File: src/rtl/cpu_ctrl_pkg.sv
// Shared control constants: opcode encodings, ALU increment code, sequencer state encodings.
package cpu_ctrl_pkg;

    localparam int          OPC_W   = 5;
    localparam logic [4:0]  ALU_INC = 5'd19;

    localparam logic [OPC_W-1:0] OP_IN   = 5'b10110;
    localparam logic [OPC_W-1:0] OP_OUT  = 5'b10111;
    localparam logic [OPC_W-1:0] OP_MFHI = 5'b11000;
    localparam logic [OPC_W-1:0] OP_MFLO = 5'b11001;
    localparam logic [OPC_W-1:0] OP_NOP  = 5'b11010;
    localparam logic [OPC_W-1:0] OP_HALT = 5'b11011;

    typedef enum logic [2:0] {
        ST_RST,
        ST_T0,
        ST_T1,
        ST_T2,
        ST_T3,
        ST_PAUSE,
        ST_HALT
    } ctrl_state_t;

    typedef struct packed {
        logic is_in;
        logic is_out;
        logic is_mfhi;
        logic is_mflo;
        logic is_nop;
        logic is_halt;
        logic illegal;
    } io_dec_t;

endpackage

File: src/rtl/io_op_decode.sv
// Class-2 register/IO opcode decoder.
// Latency: combinational, zero cycles.
// Backpressure: none; pure function of the opcode.
module io_op_decode
    import cpu_ctrl_pkg::*;
(
    input  logic [OPC_W-1:0] opc,
    output io_dec_t          dec
);

    always_comb begin
        dec = '0;
        case (opc)
            OP_IN:   dec.is_in   = 1'b1;
            OP_OUT:  dec.is_out  = 1'b1;
            OP_MFHI: dec.is_mfhi = 1'b1;
            OP_MFLO: dec.is_mflo = 1'b1;
            OP_NOP:  dec.is_nop  = 1'b1;
            OP_HALT: dec.is_halt = 1'b1;
            default: dec.illegal = 1'b1;
        endcase
    end

endmodule

File: src/rtl/io_ctrl_sequencer.sv
// Fetch/execute control sequencer driving the datapath strobes for class-2 register/IO ops.
// Latency: fixed 4 cycles per instruction (T0-T3); outputs are Moore-decoded from state and latched opcode.
// Backpressure: stop pauses at the instruction boundary after T3; halt parks until clr.
module io_ctrl_sequencer
    import cpu_ctrl_pkg::*;
#(
    parameter int         OPC_W_P   = OPC_W,
    parameter logic [4:0] ALU_INC_P = ALU_INC
)
(
    input  logic        clk,
    input  logic        clr,
    input  logic        stop,
    input  logic [31:0] ir,
    output logic        PCout,
    output logic        Zlowout,
    output logic        MDRout,
    output logic        HIout,
    output logic        LOout,
    output logic        Rout,
    output logic        InPort_read,
    output logic        MARin,
    output logic        PCin,
    output logic        MDRin,
    output logic        IRin,
    output logic        Zin,
    output logic        Rin,
    output logic        OutPort_write,
    output logic        Gra,
    output logic        Grb,
    output logic        Grc,
    output logic        BAout,
    output logic        pc_increment,
    output logic        read,
    output logic        memoryRead,
    output logic [4:0]  alu_control,
    output logic        run,
    output logic        instr_done,
    output logic        illegal_op
);

    ctrl_state_t        state;
    ctrl_state_t        state_nxt;
    logic [OPC_W_P-1:0] opc_q;
    io_dec_t            dec;
    logic               unused_ir_bits;

    assign unused_ir_bits = ^ir[31-OPC_W_P:0];

    // The opcode is captured as the T2->T3 edge, i.e. the same edge the datapath loads IR.
    always_ff @(posedge clk) begin
        if (clr) begin
            state <= ST_RST;
            opc_q <= '0;
        end else begin
            state <= state_nxt;
            if (state == ST_T2) begin
                opc_q <= ir[31 -: OPC_W_P];
            end
        end
    end

    io_op_decode u_dec (
        .opc (opc_q),
        .dec (dec)
    );

    always_comb begin
        state_nxt = state;
        case (state)
            ST_RST:   state_nxt = ST_T0;
            ST_T0:    state_nxt = ST_T1;
            ST_T1:    state_nxt = ST_T2;
            ST_T2:    state_nxt = ST_T3;
            ST_T3: begin
                if (dec.is_halt) begin
                    state_nxt = ST_HALT;
                end else if (stop) begin
                    state_nxt = ST_PAUSE;
                end else begin
                    state_nxt = ST_T0;
                end
            end
            ST_PAUSE: state_nxt = stop ? ST_PAUSE : ST_T0;
            ST_HALT:  state_nxt = ST_HALT;
            default:  state_nxt = ST_RST;
        endcase
    end

    always_comb begin
        PCout         = 1'b0;
        Zlowout       = 1'b0;
        MDRout        = 1'b0;
        HIout         = 1'b0;
        LOout         = 1'b0;
        Rout          = 1'b0;
        InPort_read   = 1'b0;
        MARin         = 1'b0;
        PCin          = 1'b0;
        MDRin         = 1'b0;
        IRin          = 1'b0;
        Zin           = 1'b0;
        Rin           = 1'b0;
        OutPort_write = 1'b0;
        Gra           = 1'b0;
        Grb           = 1'b0;
        Grc           = 1'b0;
        BAout         = 1'b0;
        pc_increment  = 1'b0;
        read          = 1'b0;
        memoryRead    = 1'b0;
        alu_control   = 5'd0;
        instr_done    = 1'b0;
        illegal_op    = 1'b0;
        run           = (state != ST_PAUSE) && (state != ST_HALT);
        case (state)
            ST_T0: begin
                PCout        = 1'b1;
                MARin        = 1'b1;
                Zin          = 1'b1;
                pc_increment = 1'b1;
                alu_control  = ALU_INC_P;
            end
            ST_T1: begin
                Zlowout    = 1'b1;
                PCin       = 1'b1;
                read       = 1'b1;
                memoryRead = 1'b1;
                MDRin      = 1'b1;
            end
            ST_T2: begin
                MDRout = 1'b1;
                IRin   = 1'b1;
            end
            ST_T3: begin
                instr_done    = 1'b1;
                illegal_op    = dec.illegal;
                Gra           = dec.is_in | dec.is_out | dec.is_mfhi | dec.is_mflo;
                Rin           = dec.is_in | dec.is_mfhi | dec.is_mflo;
                InPort_read   = dec.is_in;
                Rout          = dec.is_out;
                OutPort_write = dec.is_out;
                HIout         = dec.is_mfhi;
                LOout         = dec.is_mflo;
            end
            default: begin
            end
        endcase
    end

endmodule

File: config.mk
export PLATFORM = asap7
export DESIGN_NAME = io_ctrl_sequencer
export DESIGN_NICKNAME = d
export VERILOG_FILES = /design/src/rtl/cpu_ctrl_pkg.sv /design/src/rtl/io_op_decode.sv /design/src/rtl/io_ctrl_sequencer.sv
export SDC_FILE = /design/constraint.sdc
export NUM_CORES = 1
export LEC_CHECK = 0
export BUFFER_PORTS_ARGS = -buffer_cell BUFx4_ASAP7_75t_R
export CAP_MARGIN = 20
export CORE_MARGIN = 1
export CORE_UTILIZATION = 38
export CORNER = WC
export DETAILED_ROUTE_END_ITERATION = 10
export PLACE_DENSITY_LB_ADDON = 0.2
export SYNTH_ARGS = -nofsm -noshare
export SYNTH_HDL_FRONTEND = slang
export SYNTH_SLANG_ARGS = --single-unit
File: constraint.sdc
# times in ps, capacitances in fF
create_clock -name clk -period 670 [get_ports clk]
set_clock_uncertainty 15 [all_clocks]
set_input_delay 67 -clock clk [delete_from_list [all_inputs] [get_ports clk]]
set_output_delay 67 -clock clk [all_outputs]
set_load 1 [all_outputs]
==> results.toml, run 1 <==
[pwr]
vdd.ir_drop.worst_mv = 0.736
intPower_uw = 21.1
power_frac_comb = 0.293
switching_share = 0.273
p_total_uw = 29.2
clkPwrFrac = 0.248
power_leakage_uw = 0.182
p_per_area_mw_per_mm2 = 2560
p_sw_uw = 7.98
pwr-share-seq = 0.459

[critical_path]
endpoint = "IRin"
critical_path_class = "reg2out"
worstPathMaxFanout = 8
cp-end-kind = "primary output"
startpoint = "state[2]"
rr_startpoint = "state[2]"
cpPeakStageDelay_ps = 115
reg2reg_slack_ps = 315
critPathSlowestCell = "DFFHQNx1"
path_depth = 4
critPathBufInv = 3
r2r_end = "opc_q[0]"
path_cells = "INVx3 > OR3x1 > INVx2 > BUFx4"
critPathTopFamily = "flip-flops"
cp.arrival_ps = 366
cp.required_ps = 588
reg2reg_depth = 4
start_kind = "register"

[cts]
clkLatencyLatePin_ps = 55
clkSlewWorstSetupHoldPaths_ps = 24
cts_tree = "built"
cts.path.max_buffers = 2
ctsResizeCount = 0
postCtsSetupRepairBufs = 0
holdBufCountCts = 0
cts-root-buf = "BUFx2"
cts_inserted_buffers = 3
cts.sinks = 8
h-tree-depth = 1

[floorplan]
rows = 17
io_pins = 64
die_h_microns = 6.94
die_w_microns = 6.94
start_util = 0.415
fp.coreArea_sq_um = 22.3
dieArea_sq_um = 48.1

[sta]
fin_crit_ps = 448
layout_setup_ws_ps = 222
final_hold_viol_count = 0
slew_violations = 0
finalSetupViolations = 0
tightest_slew_ps = 123
fmax_mhz = 2230
period_share = 0.669
grt_setup_unrepaired = "no"
setup-tns-final_ps = 0
maxSlewHeadroom = 0.616

[grt]
gr-usage-all-layers = 0.0472
overflow = 0
grt_pass1_wl_microns = 294
m4_usage = 0.0223
grt_pass1_vias = 660
m3_usage = 0.0717
grt_start_max_net_pins = 11
m2_usage = 0.111
gr-max-usage-layer = "M2"

[logic_synthesis]
syn_inst = 87
synth_simple_gate_area_frac = 0.254
ys_warn_count = 1
synth_comb_area_leader = "buffers and inverters"
synth-adder-area-share = 0
synth-compound-area-share = 0.145
synth.largest_area_cell = "DFFHQNx1"
avgSynthCellArea_sq_um = 0.106
synth-xor-area-share = 0.0346
ys_types = 23
yosysTopAreaCellShare = 0.252
synthesis.area_sq_um = 9.26
ys_top_cells_by_area = "DFFHQNx1 25%, BUFx2 16%, AND3x1 10%"
synth-seq-cells = 8
seq_area_frac_synth = 0.252

[routing]
drtPass1Iterations = 3
drc_errors = 0
num_vias = 661
wl_microns = 173
wl_per_cell_microns = 1.32
via_per_inst = 5.05
drt_iter0_markers = 4
ant_nets = 0

[placed_design]
gp_congestion = 0.466
post-dp-hpwl_microns = 146
numPortBuffers = 31
placed_area_sq_um = 11.2
dp_slack_ps = 286

[finish]
area_growth_pct = 23.3
nets = 134
drive_gt1_frac = 0.526
fin_area_sq_um = 11.4
diodes = 0

[status]
status = "finished clean"

[hold_path]
min_path_type = "in2reg"

[job]
maxCapViolCount = 0
-- cell usage after synthesis (all sizes together) --
master,number
BUF,28
AND3,11
INV,10
DFFHQN,8
OA211,6
NAND2,4
OR2,4
AOI21,2
OA21,2
OR3,2
XOR2,2
AND2,1
AND4,1
AND5,1
AO21,1
AO32,1
NOR2,1
OR5,1
TIELO,1
-- worst min path at each step --
stage,startpoint,to,cells past startpoint
global placement,clr,state[1],2
finish,clr,state[1],2
global route,clr,state[1],2
floorplan,clr,state[1],1
CTS,clr,state[1],2
detailed placement,clr,state[1],2
-- power groups by stage --
stage | Combinational (uW) | Clock (uW) | Sequential (uW)
after floorplan | 7.96 | 0 | 13.1
after global placement | 8.57 | 0 | 13.8
after detailed placement | 8.62 | 0 | 13.8
after CTS | 8.64 | 7.38 | 13.4
after global routing | 9.05 | 7.80 | 13.5
final | 8.57 | 7.23 | 13.4
-- per-layer routing --
layer / up-vias / wire length [microns] / share of wire
M7: - / 0 / 0
M3: 51 / 70 / 0.40
M2: 316 / 71 / 0.41
M6: 0 / 0 / 0
M1: 278 / - / -
M5: 0 / 12 / 0.069
M4: 16 / 19 / 0.11
-- worst reg2reg max path, delay by kind of cell (launching register included) --
family | cells | stage delay [ps]
simple gates | 2 | 134
flops | 1 | 115
compound gates | 1 | 52
buf+inv | 1 | 34
-- cells by family (layout without fill, tap and decap cells) --
logic type	after synthesis	after routing
buffers and inverters	38	44
xor gates and xnor gates	2	2
DFF	8	8
AOI/OAI and AO/OA	12	12
and+or+nand+nor	26	26
other	1	5
-- cell type report --
| class | count | area [sq um] |
|---|---|---|
| inverters | 10 | 0.481 |
| multi-input cells | 40 | 4.01 |
| clock buffers | 3 | 0.219 |
| flip-flops and latches | 8 | 2.33 |
| well taps | 34 | 0.991 |
| repair buffers | 31 | 3.16 |
| fillers | 130 | 10.9 |
| tie cells | 5 | 0.219 |
-- metrics by stage --
step,hold WS (ps),std cells,util
final,15.9,131,0.512
after global routing,12.8,131,0.512
after CTS,14.7,131,0.512
after detailed placement,77.6,128,0.502
after global placement,77.5,128,0.502
after floorplan,43.3,91,-
-- state kept, by name, summed over array words and instances (netlist names) --
register	count
opc_q	5
state	3
-- layout by cell type (no fill, tap or decap) --
cell type,netlist,layout
OR3x1,2,2
DFFHQNx1,8,8
AOI21x1,2,2
AO32x1,1,1
TIELOx1,1,5
AND4x1,1,1
OA21x2,2,2
OR5x1,1,1
INVx2,1,1
BUFx2,20,3
NAND2x1,4,4
AO21x1,1,1
INVx1,8,8
OA211x2,6,6
AND5x1,1,1
OR2x2,4,4
INVx3,1,1
BUFx4,0,31
AND3x1,11,11
XOR2x2,2,2
NOR2x1,1,1
AND2x2,1,1
Note: power is estimated with default switching activity, not from simulation.
==> run 2, diff against run 1 <==
CORE_UTILIZATION = 35   (was 38)
clock period = 380 ps   (was 670 ps; I/O delays follow)
==> run 2 against run 1 <==
Core utilization increased by 1.5 points; first-iteration DRC count rose to 2.8 times the previous value; flip-flop and latch count unchanged; clock power increased by 76%; final cell count up 13%; wire length increased by 7.5%; critical path depth is 1 higher; register-to-register slack lost 270 ps; global-route usage down 0.083 points.
==> results.toml, run 2 (synthesized netlist as in run 1, its figures left out) <==
[grt]
grt_start_max_net_pins = 9
overflow = 0
grt_pass1_vias = 754
grt_pass1_wl_microns = 303
gr-usage-all-layers = 0.0463

[sta]
period_share = 0.975
tightest_slew_ps = 80.3
fmax_mhz = 2700
finalSetupViolations = 0
slew_violations = 0
grt_setup_unrepaired = "yes"
fin_crit_ps = 371
layout_setup_ws_ps = 9.38
maxSlewHeadroom = 0.749
final_hold_viol_count = 0

[finish]
final_common_cell = "BUFx4"
nets = 149
multiInputGateArea_sq_um = 4.34
area_growth_pct = 40.3
fin_util = 0.527
largestRegisters = "opc_q: 5 flops, state: 3 flops"
final_cell_mix = "28 x BUFx4, 17 x BUFx2, 9 x AND3x1"
largest-register = "opc_q"
largest_register_ff_count = 5
drive_gt1_frac = 0.634
fillers = 152
fin_area_sq_um = 13.0
diodes = 0
regArea_sq_um = 2.33

[floorplan]
fp.coreArea_sq_um = 24.7
dieArea_sq_um = 51.0
rows = 18
die_h_microns = 7.14
start_util = 0.375
die_w_microns = 7.14
io_pins = 64

[critical_path]
cp-end-kind = "primary output"
critPathSlowestCell = "DFFHQNx1"
worstPathMaxFanout = 5
critPathBufInv = 2
start_kind = "register"
cp.arrival_ps = 318
cpPeakStageDelay_ps = 85
cp.required_ps = 327
reg2reg_slack_ps = 49
path_cells = "INVx1 > AND4x2 > AO21x1 > AND2x2 > BUFx6f"
critical_path_class = "reg2out"
critPathTopFamily = "simple AND/OR/NAND/NOR gates"

[placed_design]
gp_congestion = 0.458
placed_area_sq_um = 11.5
dp_slack_ps = 45.0
numPortBuffers = 31
post-dp-hpwl_microns = 147

[cts]
cts.path.max_buffers = 2
h-tree-depth = 1
cts_inserted_buffers = 3
clkLatencyLatePin_ps = 55
clkSlewWorstSetupHoldPaths_ps = 24
cts.sinks = 8
cts_tree = "built"
cts-root-buf = "BUFx2"

[pwr]
vdd.ir_drop.worst_mv = 1.68
p_per_area_mw_per_mm2 = 4180
power_leakage_uw = 0.210

[routing]
drtPass1Iterations = 2
drc_errors = 0
ant_nets = 0
wl_per_cell_microns = 1.26
drt_iter0_markers = 11
num_vias = 758
wl_microns = 186
via_per_inst = 5.12

[status]
status = "finished clean"

[hold_path]
min_path_type = "in2reg"

[job]
maxCapViolCount = 0
==> run 2: changes by cell type in the layout (fill, tap and decap cells not counted), moves of 2 or more <==
cell / before / now
AND3x1: 11 / 9
BUFx2: 3 / 17
BUFx4: 31 / 28
BUFx4f: 0 / 2
==> run 2: routing by layer <==
metal | track usage | wire [microns] | vias up
M1 | - | - | 308
M2 | 0.0942 | 75 | 372
M3 | 0.0818 | 75 | 52
M4 | 0.0215 | 17 | 26
M5 | 0.0330 | 17 | 0
M6 | 0 | 0 | 0
M7 | 0 | 0 | -
==> run 2: where the power goes <==
group / internal [uW] / total (uW) / switching [uW] / leakage (uW)
logic: 11.5 / 18.8 / 7.15 / 0.186
registers: 21.5 / 22.8 / 1.33 / 0.0213
clock network: 6.27 / 12.7 / 6.43 / 0.00283
total: 39.2 / 54.3 / 14.9 / 0.210
==> run 2: final cells by class <==
| class | instances | area share |
|---|---|---|
| Clock buffer | 3 | 0.0168 |
| Inverter | 10 | 0.0370 |
| Multi-Input combinational cell | 40 | 0.334 |
| Sequential cell | 8 | 0.180 |
| Tap cell | 36 | 0.0808 |
| Tie cell | 5 | 0.0168 |
| Timing Repair Buffer | 46 | 0.334 |
==> run 2: through the flow <==
| stage | setup TNS [ps] | hold slack [ps] | total power, uW | cells |
|---|---|---|---|---|
| 3_5_place_dp | 0 | 49.7 | 40.0 | 134 |
| 5_1_grt | -10.5 | 7.11 | 56.5 | 148 |
| 4_1_cts | -1.09 | 8.39 | 54.0 | 144 |
| 6_report | 0 | 9.23 | 54.3 | 148 |
| 2_1_floorplan | 0 | 14.3 | 37.0 | 91 |
| 3_3_place_gp | 0 | 48.8 | 39.9 | 134 |
==> run 2: what timing repair did <==
| item | in CTS | in global routing |
|---|---|---|
| hold buffers | 1 | 0 |
| pin swaps | 2 | 2 |
| endpoints found under the setup margin | 22 | 15 |
| setup buffers | 6 | 4 |
| hold endpoints to repair | 1 | 0 |
| gates resized for setup | 5 | 6 |
==> run 2: worst reg2reg max path: stages (launching register included) <==
cell      delay, ps
DFFHQNx1         90
INVx3            27
OR3x2            68
BUFx2            39
OR2x2            33
OA211x2          51
==> run 2: final timing paths <==
| path | from | end | depth (start not counted) |
|---|---|---|---|
| worst min-delay path | clr | state[1] | 3 |
| worst max-delay path | opc_q[4] | Rin | 5 |
| worst min register to register | opc_q[2] | opc_q[2] | 2 |
| worst max register to register | state[2] | opc_q[2] | 5 |
==> run 3, diff against run 2 <==
==> constraint.sdc (replaced) <==
# times in ps, capacitances in fF
create_clock -name clk -period 380 [get_ports clk]
set_clock_uncertainty 15 [all_clocks]
set_input_delay 114 -clock clk [delete_from_list [all_inputs] [get_ports clk]]
set_output_delay 114 -clock clk [all_outputs]
set_load 1 [all_outputs]
==> run 3 against run 2 <==
The flow now finishes with violations (negative setup slack); non-clock buffer count increased by 11; total power increased by 12%; register-to-register slack got worse by 36 ps; sequential power decreased by 2%; critical path depth decreased by 1; worst hold slack improved by 54 ps; via count increased by 2.5%; clock power about the same; fmax decreased by 17%; final cell count increased by 7.4%; die area unchanged; global-route usage increased by 0.48 points.
==> results.toml, run 3 (synthesized netlist as in run 1, its figures left out) <==
[floorplan]
die_h_microns = 7.14
start_util = 0.375
die_w_microns = 7.14
rows = 18
io_pins = 64
fp.coreArea_sq_um = 24.7
dieArea_sq_um = 51.0

[critical_path]
path_cells = "INVx1 > AND4x2 > AND5x2 > BUFx4f"
rr_startpoint = "state[2]"
reg2reg_depth = 6
cp-end-kind = "primary output"
worstPathMaxFanout = 5
cpPeakStageDelay_ps = 85
reg2reg_slack_ps = 13
r2r_end = "opc_q[2]"
cp.required_ps = 251
start_kind = "register"
cp.arrival_ps = 317
critPathSlowestCell = "DFFHQNx1"
critPathTopFamily = "simple AND/OR/NAND/NOR gates"
critical_path_class = "reg2out"
critPathBufInv = 2

[status]
status = "complete, but fails checks"
violations = "negative setup slack"

[routing]
drc_errors = 0
wl_microns = 200
num_vias = 777
wl_per_cell_microns = 1.26
via_per_inst = 4.89
drtPass1Iterations = 2
drt_iter0_markers = 9
ant_nets = 0

[sta]
fin_crit_ps = 446
setup-tns-final_ps = -953
holdWs_ps = 63.1
maxSlewHeadroom = 0.787
period_share = 1.17
grt_setup_unrepaired = "yes"
slew_violations = 0
finalSetupViolations = 24
final_hold_viol_count = 0
layout_setup_ws_ps = -65.5
fmax_mhz = 2240
tightest_slew_ps = 68.2

[cts]
clkSlewWorstSetupHoldPaths_ps = 24
cts-root-buf = "BUFx2"
cts.sinks = 8
holdBufCountCts = 0
cts_inserted_buffers = 3
cts.path.max_buffers = 2
clkLatencyLatePin_ps = 55
h-tree-depth = 1
cts_tree = "built"

[grt]
gr-usage-all-layers = 0.0511
grt_start_max_net_pins = 9
overflow = 0
grt_pass1_vias = 803
grt_pass1_wl_microns = 328

[hold_path]
whs_path_depth = 2
holdPathEnd = "state[1]"
min_path_type = "in2reg"
worstHoldStart = "clr"

[finish]
largest_register_ff_count = 5
area_growth_pct = 63.5
diodes = 0
largestRegisters = "opc_q: 5 flops, state: 3 flops"
largest-register = "opc_q"
final_cell_mix = "21 x BUFx2, 20 x BUFx6f, 8 x DFFHQNx1"
fin_util = 0.613
drive_gt1_frac = 0.691
final_common_cell = "BUFx2"
nets = 160

[placed_design]
dp_slack_ps = -14.1
post-dp-hpwl_microns = 158
gp_congestion = 0.458
numPortBuffers = 31

[pwr]
power_leakage_uw = 0.283
p_per_area_mw_per_mm2 = 4020
vdd.ir_drop.worst_mv = 1.64
p_total_uw = 60.9

[job]
maxCapViolCount = 0
-- run 3: changes by cell type in the layout (fill, tap and decap cells not counted), sizes merged --
cell / change
BUF: +11
-- run 3: through the flow --
| step | cells | instance area [sq um] |
|---|---|---|
| 6_report | 159 | 15.1 |
| 5_1_grt | 159 | 15.1 |
| 4_1_cts | 158 | 15.0 |
| 3_5_place_dp | 149 | 12.9 |
| 3_3_place_gp | 149 | 12.9 |
| 2_1_floorplan | 91 | 9.75 |
-- run 3: layer usage --
layer	wire length, microns	vias to the layer above	track usage
M7	0	-	0
M6	0	0	0
M5	14	0	0.0321
M4	18	22	0.0199
M3	94	45	0.103
M2	72	380	0.0958
M1	-	330	-
-- run 3: report_power, final --
part | internal, uW | switching, uW
clock network | 6.27 | 6.44
registers | 21.5 | 0.803
logic | 16.2 | 9.43
-- run 3: final cells by class --
cell class | instances | area [sq um]
Clock buffer | 3 | 0.219
Fill cell | 136 | 9.54
Inverter | 10 | 0.554
Multi-Input combinational cell | 40 | 4.56
Sequential cell | 8 | 2.33
Tap cell | 36 | 1.05
Tie cell | 5 | 0.219
Timing Repair Buffer | 57 | 6.20
-- run 3: worst max path at each step --
stage	startpoint	endpoint	depth (start not counted)
after floorplan	opc_q[1]	Rout	4
after global placement	opc_q[4]	Rin	5
after detailed placement	opc_q[4]	Rin	5
after CTS	opc_q[4]	OutPort_write	4
after global routing	opc_q[4]	OutPort_write	4
final	opc_q[4]	OutPort_write	4
-- run 3: worst register-to-register path, stage delays in order (launching register included) --
cell and delay, ps:
DFFHQNx1 92, INVx3 20, BUFx6f 29, OR3x1 61
BUFx2 53, OR2x2 40, OA211x2 52
-- run 3: timing repair --
action | 4_1_cts | 5_1_grt
pin swaps | 12 | 7
setup buffers | 6 | 1
setup endpoints to repair | 24 | 24
resized for setup | 57 | 3
